<file path="config.mk">
export PLATFORM = ihp-sg13g2
export DESIGN_NAME = maxpool_1d_fp
export DESIGN_NICKNAME = d
export VERILOG_FILES = /design/src/rtl/maxpool_1d_fp.sv
export SDC_FILE = /design/constraint.sdc
export NUM_CORES = 1
export LEC_CHECK = 0
export BUFFER_PORTS_ARGS = -buffer_cell sg13g2_buf_2
export CAP_MARGIN = 15
export CORE_UTILIZATION = 45
export CTS_CLUSTER_SIZE = 5
export DETAILED_ROUTE_END_ITERATION = 8
export GPL_TIMING_DRIVEN = 0
export PLACE_DENSITY = 0.65
export SYNTH_ARGS = -nofsm -noshare
export SYNTH_HDL_FRONTEND = slang
export SYNTH_SLANG_ARGS = --single-unit
</file>
<file path="constraint.sdc">
create_clock -name clk -period 1.6 [get_ports clk]
set_input_delay 0.08 -clock clk [delete_from_list [all_inputs] [get_ports clk]]
set_output_delay 0.08 -clock clk [all_outputs]
set_load 0.05 [all_outputs]
</file>
<file path="src/rtl/maxpool_1d_fp.sv">
// maxpool_1d_fp: per-channel 1-D temporal max-pool over POOL consecutive valid
// vectors. Windows never span a frame of FRAME_LEN vectors; a trailing partial
// window is closed (and flagged with frame_end) on the last vector of a frame.
module maxpool_1d_fp #(
  parameter int unsigned NO_CH     = 10,
  parameter int unsigned BW        = 12,
  parameter int unsigned POOL      = 2,
  parameter int unsigned FRAME_LEN = 1024
) (
  input  logic                       clk,
  input  logic                       rst,
  input  logic                       vld_in,
  input  logic [NO_CH-1:0][BW-1:0]   data_in,
  output logic                       vld_out,
  output logic [NO_CH-1:0][BW-1:0]   data_out,
  output logic                       frame_end
);

  localparam int unsigned WCW = (POOL > 1) ? $clog2(POOL) : 1;
  localparam int unsigned FCW = (FRAME_LEN > 1) ? $clog2(FRAME_LEN) : 1;
  localparam logic [WCW-1:0] WLAST = WCW'(POOL - 1);
  localparam logic [FCW-1:0] FLAST = FCW'(FRAME_LEN - 1);

  logic [WCW-1:0]             wcnt;
  logic [FCW-1:0]             fcnt;
  logic [NO_CH-1:0][BW-1:0]   acc;
  logic [NO_CH-1:0][BW-1:0]   m;
  logic                       frm_last;
  logic                       win_close;

  // Running element-wise signed max; the first element of a window seeds it.
  always_comb begin
    m = '0;
    for (int i = 0; i < NO_CH; i++) begin
      if (wcnt == '0) begin
        m[i] = data_in[i];
      end else if ($signed(data_in[i]) > $signed(acc[i])) begin
        m[i] = data_in[i];
      end else begin
        m[i] = acc[i];
      end
    end
  end

  // Window closes on a full window or on the last vector of the frame.
  always_comb begin
    frm_last  = (fcnt == FLAST);
    win_close = (wcnt == WLAST) || frm_last;
  end

  // Counters, accumulator and registered outputs; everything holds without vld_in.
  always_ff @(posedge clk or negedge rst) begin
    if (!rst) begin
      wcnt      <= '0;
      fcnt      <= '0;
      acc       <= '0;
      vld_out   <= 1'b0;
      frame_end <= 1'b0;
      data_out  <= '0;
    end else begin
      vld_out   <= 1'b0;
      frame_end <= 1'b0;
      if (vld_in) begin
        fcnt <= frm_last ? '0 : fcnt + FCW'(1);
        if (win_close) begin
          data_out  <= m;
          vld_out   <= 1'b1;
          frame_end <= frm_last;
          wcnt      <= '0;
        end else begin
          acc  <= m;
          wcnt <= wcnt + WCW'(1);
        end
      end
    end
  end

endmodule

</file>
==> results.txt, run 1 <==
----------------------------------------------------
[Job]
  Max-capacitance violation count ... 0

[Cells and area]
  # nets final ... ~2.7k
  Post-synthesis to final-layout area growth ... 29.09%
  Proportion of layout cells with a drive suffix above 1 ... between 20% and 30%
  Ant diodes ... 0

[Yosys]
  Share of the synthesized area in the top cell type ... 40.47%
  Total of flip-flops plus latches after synthesis ... 253
  Synthesis Warnings ... 1
  Count of mapped cells out of synthesis ... 2,033
  Most frequent cell after synthesis ... sg13g2_dfrbpq_1
  Dominant cells by area after synthesis ... sg13g2_dfrbpq_1 (40%), sg13g2_o21ai_1 (6.1%), sg13g2_nand2b_1 (4.2%)
  Number of distinct library cells after synthesis ... 39
  Most frequent cells after synthesis ... sg13g2_dfrbpq_1 (253), sg13g2_o21ai_1 (207), sg13g2_nand2_1 (157)
  Register area share after synthesis ... around two fifths
  Top flip-flop cell by instance count after synthesis ... sg13g2_dfrbpq_1
  Mapped Nets ... around 2.2k
  Mean post-synth cell area ... 15.07 um2
  Largest area contributor in the synthesized netlist ... sg13g2_dfrbpq_1
  Post-synth design cell area ... 30,630 um2

[Timing]
  Final Max Slew Viols ... 0
  Unrepaired setup endpoints after global routing ... true
  Hold violation total from the final report ... 0
  Fmax achieved ... 0.6085 GHz
  Fin worst setup slack ... -43.41 ps
  Worst slew slack as a fraction of its limit ... between 80% and 90%
  Final worst clock skew ... ~14 ps
  Pins over their fanout limit ... 0
  Tcrit/Tclk final ... 102.7%
  Shortest period the worst path allows ... 1643 ps
  Worst slew pin tran ... around 320 ps
  Setup violations, final ... 1

[Hold path]
  Hold path startpoint ... data_in[37]
  HP Class ... primary input to flip-flop

[Power and ir drop]
  Max IR drop VDD ... 0.01418 V
  Leakage power total ... approximately 2100 nW
  Proportion of total power due to net switching ... 29.95%
  Combinational fraction of design power ... 31.2%
  Total power density per cell area ... 725.2 nW/um2
  Net switching power figure ... 8.588 mW
  Share of power burned in registers ... between 40 and 50%
  Fraction of power consumed by the clock network ... 27.3%
  Cell Int Power ... between 20 and 25 mW
  Total design power ... 28.67 mW

[Worst setup path]
  Origin of the worst setup path ... fcnt[5]
  Worst path most repeated cell ... sg13g2_buf_1
  Reg-to-reg critical path startpoint ... fcnt[5]
  Worst Path Max Fanout ... 3
  Top cell family by delay on the critical path ... buffers and inverters
  Biggest cell delay along the critical path ... between 150 and 200 ps
  Type of element capturing the critical path ... flip-flop
  Cell with the biggest individual delay on the critical path ... sg13g2_dfrbpq_2
  Startpoint type of the worst setup path ... flip-flop
  Buffers & Inverters on Critical Path ... 15
  Arrival time reported for the critical path endpoint ... 1860 ps
  CP Class ... flip-flop to flip-flop
  Critical path, cell by cell ... buf_1, buf_1, buf_1, buf_1, buf_1, buf_1, buf_1, buf_1, buf_1, buf_1, buf_1, buf_1, buf_1, buf_1, buf_2, nand4_1, xnor2_1
  Required @ worst endpoint ... 1820 ps

[Detailed routing]
  Via count of the routed design ... ~17k
  Post-detailed-routing wire length ... 85.05 mm
  Mean routed wirelength per cell ... 32.65 um
  Detail-routed via count per cell ... 6.575
  Drt drc ... 0
  Number of design-rule violations left by the first detailed-router iteration ... 1,330
  Number of nets with antenna violations after routing ... 0
  First drt pass iteration count ... 5

[Clock network]
  Clk Latency, worst-skew pair ... 350 ps
  Number of buffers inserted during clock tree synthesis ... 60
  Clock tree from TritonCTS ... done
  Clock transition at path regs ... about 20 ps
  CTS root buffer ... sg13g2_buf_8
  Sink Count ... approximately 250
  Deepest level of the CTS H-tree ... 3
  Maximum count of clock buffers along a single path ... 3

[Floorplan]
  Starting density of the core ... roughly 46%
  Floorplan die height ... approximately 300 um
  Number of placement rows ... 68
  Area of the die ... a little under 90,000 um2
  Io pins ... around 250
  Core ar. ... about 67,000 um2
  Number of well-tap cells placed ... 0
  Die Wd ... just under 300 um

[GRT]
  Global-route congestion overflow total ... 0
  Largest net degree at the start of global routing ... 9
  Vias in the first global route ... approximately 17k
  First-pass GRT wire length ... 125.2 mm
  Antenna violations before repair ... 0
  GR Util All Layers ... 12.22%

[Placement]
  Total of buffers placed on input and output ports ... 182
  Post-place setup slack ... -1058 ps
  Placer congestion estimate ... around 0.54
  Half-perimeter wire length after detailed placement ... ~65 mm

[Outcome]
  Violations in the final reports ... negative setup slack
  Outcome ... complete, but fails checks

----------------------------------------------------
[state kept, by name, indices dropped and copies added (netlist names)]
signal,flops
acc,120
data_out,120
fcnt,10
frame_end,1
vld_out,1
wcnt,1
[cells in the final DEF, fill, tap and decap left out, types with 12 or more instances in the layout]
cell type,count
sg13g2_buf_16,73
sg13g2_or4_1,17
sg13g2_a22oi_1,68
sg13g2_nand3b_1,31
sg13g2_or3_1,13
sg13g2_dlygate4sd3_1,117
sg13g2_buf_1,194
sg13g2_dfrbpq_2,17
sg13g2_nor2b_1,52
sg13g2_a221oi_1,56
sg13g2_buf_8,68
sg13g2_nand4_1,114
sg13g2_or2_1,26
sg13g2_mux2_1,66
sg13g2_buf_2,306
sg13g2_nand3_1,89
sg13g2_xnor2_1,53
sg13g2_nand2_1,155
sg13g2_and3_1,12
sg13g2_inv_1,122
sg13g2_a21oi_1,81
sg13g2_xor2_1,13
sg13g2_nand2b_1,139
sg13g2_buf_4,74
sg13g2_o21ai_1,207
sg13g2_dfrbpq_1,236
sg13g2_nor2_1,109
sg13g2_and2_1,37
[cells by family (layout without fill, tap and decap cells)]
| group | after synthesis | in the layout | share of synthesized area (%) |
|---|---|---|---|
| simple gates | 837 | 837 | 25.34 |
| buf+inv | 385 | 957 | 12.97 |
| mux | 66 | 66 | 3.910 |
| compound gates | 426 | 426 | 14.19 |
| xor+xnor | 66 | 66 | 3.128 |
| flops | 253 | 253 | 40.47 |
[path summary, 6_finish.rpt]
| path | endpoint | slack [ps] | depth (start not counted) |
|---|---|---|---|
| max | fcnt[7] | -40 | 17 |
| min | data_out[37] | 30 | 3 |
| max reg2reg | fcnt[7] | -40 | 17 |
| min reg2reg | data_out[59] | 280 | 2 |
| max in group asynchronous | acc[17] | 360 | 6 |
| min in group asynchronous | data_out[10] | 360 | 3 |
[layer usage]
metal,track usage (%),routed length (um),vias up,share of wire (%)
Metal4,0.7566,5318,12,6.3
Metal5,0,88,-,0.10
Metal2,30.14,42440,8023,50
Metal3,19.16,37200,759,44
Metal1,-,-,8335,-
[layout make-up]
cell class              instances  area, um2
fillers                      3497      27330
multi-input cells            1395      14330
flip-flops and latches        253      12430
repair buffers                514       6009
plain buffers                 253       3322
clock buffers                  65       2752
inverters                     124      689.5
clock inverters                 1      7.258
[power by group through the flow]
stage	logic (mW)	clock network (mW)	registers, mW
finish	8.95	7.83	11.9
global route	9.57	8.14	12.1
CTS	8.59	7.86	11.9
detailed placement	8.26	0	11.9
global placement	7.90	0	12.0
floorplan	4.02	0	13.5
[through the flow]
stage / instance area (um2) / std cells / utilization, % / TNS [ps] / hold slack (ps)
finish: 39540 / 2605 / 59.13 / -43.41 / 31.24
detailed placement: 33430 / 2373 / 49.99 / -118430 / 276.3
floorplan: 30630 / 2033 / - / 0 / 177.0
global route: 39540 / 2605 / 59.13 / -1189 / 5.725
global placement: 32280 / 2215 / 48.27 / -481870 / 268.1
CTS: 38560 / 2561 / 57.66 / 0 / 1.035
[worst register-to-register path: stages (launching register included)]
cell and delay, ps:
sg13g2_dfrbpq_2 190, sg13g2_buf_1 70, sg13g2_buf_1 80, sg13g2_buf_1 70
sg13g2_buf_1 70, sg13g2_buf_1 70, sg13g2_buf_1 80, sg13g2_buf_1 80
sg13g2_buf_1 70, sg13g2_buf_1 70, sg13g2_buf_1 70, sg13g2_buf_1 70
sg13g2_buf_1 60, sg13g2_buf_1 60, sg13g2_buf_1 70, sg13g2_buf_2 90
sg13g2_nand4_1 130, sg13g2_xnor2_1 120
[timing repair]
action	4_1_cts	5_1_grt
setup buffers	8	50
gates cloned	0	0
pin swaps	14	56
setup endpoints to repair	241	205
resized for setup	99	101
hold buffers	117	0
hold endpoints to repair	201	0
No activity file was read; power rests on OpenSTA's default activity.
==> run 2: changes to the inputs <==
ABC_AREA = 1   (was unset)
PLACE_DENSITY = 0.66   (was 0.65)
TNS_END_PERCENT = 100   (was unset)
==> run 2 against run 1 <==
The flow now finishes without violations. Clock-buffer cell count did not move. Largest cell class unchanged. Sequential power barely moved. Utilization fell by 1.1 points. Critical path type unchanged.
==> results.txt, run 2 <==
----------------------------------------------------
[Detailed routing]
  Detail-routed via count per cell ... 5.858 (was 6.575)
  Via count of the routed design ... 14.80k (was 17.13k)
  Number of design-rule violations left by the first detailed-router iteration ... 798 (was 1,330)
  Mean routed wirelength per cell ... 27.77 um (was 32.65 um)
  Number of nets with antenna violations after routing ... 0 (unchanged)
  First drt pass iteration count ... 5 (unchanged)
  Post-detailed-routing wire length ... 70.15 mm (was 85.05 mm)
  Drt drc ... 0 (unchanged)

[Yosys]
  Dominant cells by area after synthesis ... sg13g2_dfrbpq_1 (43%), sg13g2_nand2_1 (13%), sg13g2_nand3_1 (11%) (was sg13g2_dfrbpq_1 (40%), sg13g2_o21ai_1 (6.1%), sg13g2_nand2b_1 (4.2%))
  Largest area contributor in the synthesized netlist ... sg13g2_dfrbpq_1 (unchanged)
  Register area share after synthesis ... 43.42% (was 40.47%)
  Share of the synthesized area in the top cell type ... 43.42% (was 40.47%)
  Count of mapped cells out of synthesis ... 2,014 (was 2,033)
  Most frequent cells after synthesis ... sg13g2_nand2_1 (530), sg13g2_nand3_1 (342), sg13g2_dfrbpq_1 (253) (was sg13g2_dfrbpq_1 (253), sg13g2_o21ai_1 (207), sg13g2_nand2_1 (157))
  Total of flip-flops plus latches after synthesis ... 253 (unchanged)
  Synthesis Warnings ... 1 (unchanged)
  Post-synth design cell area ... 28,550 um2 (was 30,630 um2)
  Number of distinct library cells after synthesis ... 37 (was 39)
  Most frequent cell after synthesis ... sg13g2_nand2_1 (was sg13g2_dfrbpq_1)
  Mean post-synth cell area ... 14.17 um2 (was 15.07 um2)
  Mapped Nets ... 2,137 (was 2,156)
  Top flip-flop cell by instance count after synthesis ... sg13g2_dfrbpq_1 (unchanged)

[GRT]
  Largest net degree at the start of global routing ... 9 (unchanged)
  GR Util All Layers ... 10.89% (was 12.22%)
  Vias in the first global route ... 14.93k (was 16.84k)
  First-pass GRT wire length ... 104.6 mm (was 125.2 mm)
  Global-route congestion overflow total ... 0 (unchanged)
  Antenna violations before repair ... 0 (unchanged)

[Placement]
  Total of buffers placed on input and output ports ... 243 (was 182)
  Cell Area, Placed ... 31,670 um2 (was 33,430 um2)
  Half-perimeter wire length after detailed placement ... 54.65 mm (was 64.54 mm)
  Placer congestion estimate ... 0.5099 (was 0.5435)

[Floorplan]
  Area of the die ... 82,290 um2 (was 87,550 um2)
  Number of placement rows ... 66 (was 68)
  Starting density of the core ... 45.50% (was 45.80%)
  Die Wd ... 286.9 um (was 295.9 um)
  Io pins ... 245 (unchanged)
  Core ar. ... 62,750 um2 (was 66,870 um2)
  Floorplan die height ... 286.9 um (was 295.9 um)
  Number of well-tap cells placed ... 0 (unchanged)

[Worst setup path]
  Worst-case register-to-register setup slack ... 100 ps (was -40 ps)
  Buffers & Inverters on Critical Path ... 6 (was 15)
  Type of element capturing the critical path ... flip-flop (unchanged)
  CP Class ... flip-flop to flip-flop (unchanged)
  Biggest cell delay along the critical path ... 190 ps (about the same)
  Worst Path Max Fanout ... 8 (was 3)
  Required @ worst endpoint ... 1810 ps (was 1820 ps)
  Worst path most repeated cell ... sg13g2_buf_16 (was sg13g2_buf_1)
  Critical path, cell by cell ... nand3_1, nand3b_1, nor3_2, nand4_1, nand2_2, nand2_2, buf_8, inv_8, buf_16, buf_16, buf_16, buf_16, nand3_1, nand2_1 (was buf_1, buf_1, buf_1, buf_1, buf_1, buf_1, buf_1, buf_1, buf_1, buf_1, buf_1, buf_1, buf_1, buf_1, buf_2, nand4_1, xnor2_1)
  Top cell family by delay on the critical path ... simple AND/OR/NAND/NOR gates (was buffers and inverters)
  Startpoint type of the worst setup path ... flip-flop (unchanged)
  Origin of the worst setup path ... fcnt[2] (was fcnt[5])
  Cell with the biggest individual delay on the critical path ... sg13g2_dfrbpq_2 (unchanged)
  Reg-to-reg critical path startpoint ... fcnt[2] (was fcnt[5])
  Arrival time reported for the critical path endpoint ... 1720 ps (was 1860 ps)

[Cells and area]
  Proportion of layout cells with a drive suffix above 1 ... 31.27% (was 21.80%)
  Area taken by multi-input logic gates ... 12,670 um2 (was 14,330 um2)
  Fillers ... 3,396 (was 3,497)
  # nets final ... 2,645 (was 2,724)
  Largest registers ... acc (120), data_out (120), fcnt (10) (unchanged)
  Ant diodes ... 0 (unchanged)
  Most used cells in the layout excluding fill and tap cells ... sg13g2_nand2_1 (528), sg13g2_nand3_1 (342), sg13g2_buf_2 (277) (was sg13g2_buf_2 (306), sg13g2_dfrbpq_1 (236), sg13g2_o21ai_1 (207))
  Post-synthesis to final-layout area growth ... 27.60% (was 29.09%)
  Most common library cell in the layout ignoring fill and taps ... sg13g2_nand2_1 (was sg13g2_buf_2)
  Final standard cell area without fillers ... 36,430 um2 (was 39,540 um2)
  Sequential standard cell area ... 12,410 um2 (was 12,430 um2)

[Power and ir drop]
  Leakage power total ... 1945 nW (was 2052 nW)
  Total power density per cell area ... 783.2 nW/um2 (was 725.2 nW/um2)
  Max IR drop VDD ... 0.04550 V (was 0.01418 V)

[Job]
  Max-capacitance violation count ... 0 (unchanged)

[Timing]
  Worst slew slack as a fraction of its limit ... 89.34% (was 87.39%)
  Shortest period the worst path allows ... 1504 ps (was 1643 ps)
  Setup violations, final ... 0 (was 1)
  Final Max Slew Viols ... 0 (unchanged)
  Unrepaired setup endpoints after global routing ... true (unchanged)
  Pins over their fanout limit ... 0 (unchanged)
  Tcrit/Tclk final ... 94.01% (was 102.7%)
  Fmax achieved ... 0.6648 GHz (was 0.6085 GHz)
  Final worst clock skew ... 16.74 ps (was 13.62 ps)
  Worst slew pin tran ... 267.3 ps (was 316.1 ps)
  Worst Hold Margin ... 27.02 ps (was 31.24 ps)
  Hold violation total from the final report ... 0 (unchanged)

[Clock network]
  Clock transition at path regs ... 20 ps (about the same)
  Sink Count ... 253 (unchanged)
  CTS root buffer ... sg13g2_buf_8 (unchanged)
  Clk Latency, worst-skew pair ... 350 ps (about the same)
  Deepest level of the CTS H-tree ... 3 (unchanged)
  Maximum count of clock buffers along a single path ... 3 (unchanged)
  Number of buffers inserted during clock tree synthesis ... 60 (unchanged)
  Clock tree from TritonCTS ... done (unchanged)

[Outcome]
  Outcome ... complete, no violations (was complete, but fails checks)

[Hold path]
  HP Class ... primary input to flip-flop (unchanged)
  Hold path startpoint ... data_in[119] (was data_in[37])

----------------------------------------------------
run 2: cell count changes after synthesis, moves of 64 or more:
cell,delta
sg13g2_nand4_1,-105
sg13g2_nand2_1,+373
sg13g2_buf_2,-90
sg13g2_inv_1,+64
sg13g2_nand2_2,+205
sg13g2_nand2b_1,-132
sg13g2_o21ai_1,-174
sg13g2_nand3_1,+253
run 2: tightest hold or removal path: stages:
cell and delay (ps):
sg13g2_buf_2 70, sg13g2_inv_1 50, sg13g2_a21oi_1 50, sg13g2_nand2_1 40, sg13g2_o21ai_1 40
run 2: cell type report:
type	instances	share of cell area (%)
inverter	251	4.293
sequential	253	34.07
clock inverter	1	0.01992
clock buffer	65	7.556
buffer	93	5.399
multi-input combinational	1415	34.79
timing repair buffer	448	13.87
run 2: kinds of logic after synthesis:
family,count (synthesis),synth area share [%]
AO/OA/AOI/OAI,121,4.204
XOR/XNOR,17,0.8644
buffers and inverters,346,12.28
flip-flops,253,43.42
multiplexers,10,0.6356
AND/OR/NAND/NOR,1267,38.60
run 2: path summary, 6_finish.rpt:
| kind | cells past startpoint | end |
|---|---|---|
| worst max-delay path | 14 | data_out[10] |
| worst min-delay path | 5 | acc[119] |
| worst max register to register | 14 | data_out[10] |
| worst min register to register | 1 | fcnt[0] |
| max in group asynchronous | 5 | acc[98] |
| min in group asynchronous | 2 | data_out[90] |
run 2: metrics by stage:
| stage | TNS (ps) | util [%] | cells | total power [mW] | setup slack (ps) |
|---|---|---|---|---|---|
| floorplan | 0 | - | 2014 | 17.84 | 339.6 |
| global placement | -473430 | 49.01 | 2257 | 20.04 | -1966 |
| detailed placement | -87610 | 50.47 | 2383 | 20.33 | -779.5 |
| CTS | 0 | 56.68 | 2502 | 28.31 | 4.349 |
| global route | -250.1 | 58.05 | 2526 | 29.75 | -41.07 |
| finish | 0 | 58.05 | 2526 | 28.53 | 95.89 |
run 2: where the power goes:
group | switching, mW | internal, mW
Clock | 2.37 | 5.45
Combinational | 5.29 | 3.23
Sequential | 0.883 | 11.3
Total | 8.54 | 20.0
run 2: repair_timing:
action | 4_1_cts | 5_1_grt
setup buffers | 3 | 23
pin swaps | 13 | 44
endpoints found under the setup margin | 226 | 224
gates cloned | 0 | 0
hold endpoints to repair | 84 | 2
resized for setup | 82 | 89
hold buffers | 51 | 2
run 2: per-layer routing:
layer | wire length, um | vias up | share of wire (%) | global-route usage [%]
Metal5 | 0 | - | 0 | 0
Metal4 | 2511 | 0 | 3.6 | 0.3747
Metal3 | 32070 | 352 | 46 | 18.06
Metal2 | 35570 | 6806 | 51 | 25.85
Metal1 | - | 7639 | - | -
==> run 3: changes to the inputs <==
--- a/config.mk
+++ b/config.mk
@@ -10,4 +10,5 @@
 export CAP_MARGIN = 15
 export CORE_UTILIZATION = 45
+export CTS_BUF_LIST = sg13g2_buf_2 sg13g2_buf_4 sg13g2_buf_8
 export CTS_CLUSTER_SIZE = 5
 export DETAILED_ROUTE_END_ITERATION = 8
==> constraint.sdc (replaced) <==
create_clock -name clk -period 1.6 [get_ports clk]
set_input_delay 0.32 -clock clk [delete_from_list [all_inputs] [get_ports clk]]
set_output_delay 0.32 -clock clk [all_outputs]
set_load 0.05 [all_outputs]
==> run 3 against run 2 <==
Clock-buffer cell count did not move. Clock skew fell by 2.5 ps. Maximum frequency fell by 0.75%. Non-clock buffer count fell by 50. Die area did not move. First-iteration DRC count fell by 10%. Largest cell class unchanged.
==> results.txt, run 3 (same netlist as run 2, synthesis figures left out) <==
----------------------------------------------------
[Floorplan]
  Area of the die ... 82,290 um2 (unchanged)
  Starting density of the core ... 45.50% (unchanged)
  Io pins ... 245 (unchanged)
  Number of well-tap cells placed ... 0 (unchanged)
  Core ar. ... 62,750 um2 (unchanged)
  Die Wd ... 286.9 um (unchanged)
  Floorplan die height ... 286.9 um (unchanged)
  Number of placement rows ... 66 (unchanged)

[Placement]
  Total of buffers placed on input and output ports ... 243 (unchanged)
  Cell Area, Placed ... 31,670 um2 (unchanged)
  Half-perimeter wire length after detailed placement ... 54.65 mm (unchanged)
  Placer congestion estimate ... 0.5099 (unchanged)

[Clock network]
  Deepest level of the CTS H-tree ... 3 (unchanged)
  Sink Count ... 253 (unchanged)
  Maximum count of clock buffers along a single path ... 3 (unchanged)
  Number of hold-repair buffers added at the cts stage ... 0 (was 51)
  CTS root buffer ... sg13g2_buf_8 (unchanged)
  Number of buffers inserted during clock tree synthesis ... 60 (unchanged)
  Clock tree from TritonCTS ... done (unchanged)
  Clk Latency, worst-skew pair ... 310 ps (was 350 ps)
  Clock transition at path regs ... 30 ps (was 20 ps)

[Detailed routing]
  Routed Metal2 length ... 35.21 mm (was 35.57 mm)
  Via count of the routed design ... 14.50k (was 14.80k)
  Routed length on Metal3 ... 31.69 mm (was 32.07 mm)
  Drt drc ... 0 (unchanged)
  Detail-routed via count per cell ... 5.857 (was 5.858)
  Top Metal Used ... Metal4 (unchanged)
  Number of design-rule violations left by the first detailed-router iteration ... 718 (was 798)
  Number of nets with antenna violations after routing ... 0 (unchanged)
  Post-detailed-routing wire length ... 69.25 mm (was 70.15 mm)
  Routed wire length on Metal4 ... 2.354 mm (was 2.511 mm)
  First drt pass iteration count ... 5 (unchanged)
  Mean routed wirelength per cell ... 27.97 um (was 27.77 um)

[Timing]
  Worst slew pin tran ... 274.8 ps (was 267.3 ps)
  Hold violation total from the final report ... 0 (unchanged)
  Setup violations, final ... 0 (unchanged)
  Final Max Slew Viols ... 0 (unchanged)
  Tcrit/Tclk final ... 94.72% (was 94.01%)
  Setup tns final ... 0 ps (unchanged)
  Shortest period the worst path allows ... 1515 ps (was 1504 ps)
  Final worst clock skew ... 14.21 ps (was 16.74 ps)
  Unrepaired setup endpoints after global routing ... true (unchanged)
  Worst slew slack as a fraction of its limit ... 89.04% (was 89.34%)
  Fmax achieved ... 0.6599 GHz (was 0.6648 GHz)
  Worst Hold Margin ... 183.9 ps (was 27.02 ps)
  Pins over their fanout limit ... 0 (unchanged)

[Cells and area]
  Fraction of the core area covered by cells at the end of the flow ... 54.92% (was 58.05%)
  Most used cells in the layout excluding fill and tap cells ... sg13g2_nand2_1 (528), sg13g2_nand3_1 (342), sg13g2_buf_2 (274) (was sg13g2_nand2_1 (528), sg13g2_nand3_1 (342), sg13g2_buf_2 (277))
  Final standard cell area without fillers ... 34,460 um2 (was 36,430 um2)
  Most common library cell in the layout ignoring fill and taps ... sg13g2_nand2_1 (unchanged)
  Largest registers ... acc (120), data_out (120), fcnt (10) (unchanged)
  Proportion of layout cells with a drive suffix above 1 ... 31.70% (was 31.27%)
  # nets final ... 2,595 (was 2,645)
  Post-synthesis to final-layout area growth ... 20.71% (was 27.60%)
  Sequential standard cell area ... 12,410 um2 (about the same)
  Ant diodes ... 0 (unchanged)
  Fillers ... 3,555 (was 3,396)
  Area taken by multi-input logic gates ... 12,670 um2 (about the same)

[GRT]
  Antenna violations before repair ... 0 (unchanged)
  Vias in the first global route ... 14.70k (was 14.93k)
  First-pass GRT wire length ... 102.9 mm (was 104.6 mm)
  Global-route congestion overflow total ... 0 (unchanged)
  Largest net degree at the start of global routing ... 9 (unchanged)
  GR Util All Layers ... 10.74% (was 10.89%)

[Worst setup path]
  Required @ worst endpoint ... 1780 ps (was 1810 ps)
  Startpoint type of the worst setup path ... flip-flop (unchanged)
  Worst Path Max Fanout ... 8 (unchanged)
  Arrival time reported for the critical path endpoint ... 1700 ps (was 1720 ps)
  Type of element capturing the critical path ... flip-flop (unchanged)
  CP Class ... flip-flop to flip-flop (unchanged)

[Outcome]
  Outcome ... complete, no violations (unchanged)

[Power and ir drop]
  Max IR drop VDD ... 0.03791 V (was 0.04550 V)
  Leakage power total ... 2009 nW (was 1945 nW)
  Total power density per cell area ... 741.9 nW/um2 (was 783.2 nW/um2)

[Job]
  Max-capacitance violation count ... 0 (unchanged)

[Hold path]
  HP Class ... primary input to flip-flop (unchanged)

----------------------------------------------------
==> run 3: metrics by stage <==
stage                     power (mW)  std cells  worst slack [ps]
after floorplan                17.84       2014             290.5
after global placement         20.04       2257             -2206
after detailed placement       20.33       2383            -779.5
after CTS                      25.30       2451            -1.533
after global routing           26.78       2476            -41.60
final                          25.57       2476             84.53
==> run 3: metal layers <==
layer	up-vias	track usage, %
Metal5	-	0
Metal4	0	0.3643
Metal3	330	17.93
Metal2	6638	25.37
Metal1	7535	-
==> run 3: layout make-up <==
cell class	instances	area share, %
Buffer	93	5.976
Clock buffer	65	4.449
Clock inverter	1	0.02106
Inverter	251	4.539
Multi-Input combinational cell	1415	36.76
Sequential cell	253	36.01
Timing Repair Buffer	398	12.25
==> run 3: worst max-delay path, cell delays in order (launching register included) <==
cell             delay [ps]
sg13g2_dfrbpq_2         180
sg13g2_nand3_1           80
sg13g2_nand3b_1         150
sg13g2_nor3_2            90
sg13g2_nand4_1          130
sg13g2_nand2_2           70
sg13g2_nand2_2           70
sg13g2_buf_8             90
sg13g2_inv_8             30
sg13g2_buf_16            70
sg13g2_buf_16           100
sg13g2_buf_16            80
sg13g2_buf_16            70
sg13g2_nand3_1          110
sg13g2_nand2_1           50
==> run 3: final timing paths <==
kind	start	end	slack (ps)	cells past startpoint
max	fcnt[0]	data_out[50]	80	14
min	vld_in	fcnt[0]	180	2
max reg2reg	fcnt[0]	data_out[50]	80	14
min reg2reg	fcnt[2]	fcnt[2]	290	1
max in group asynchronous	rst	data_out[116]	240	5
min in group asynchronous	rst	data_out[90]	440	2
==> run 3: report_power, final <==
group | total [mW] | switching, mW | internal (mW)
registers | 12.2 | 0.874 | 11.3
logic | 8.49 | 5.28 | 3.21
clock network | 4.91 | 1.94 | 2.97
==> run 3: timing repair <==
item,in CTS,in global routing
endpoints found under the hold margin,0,0
endpoints found under the setup margin,226,226
setup buffers,3,26
resized for setup,79,98
gates cloned,0,0
pin swaps,14,39
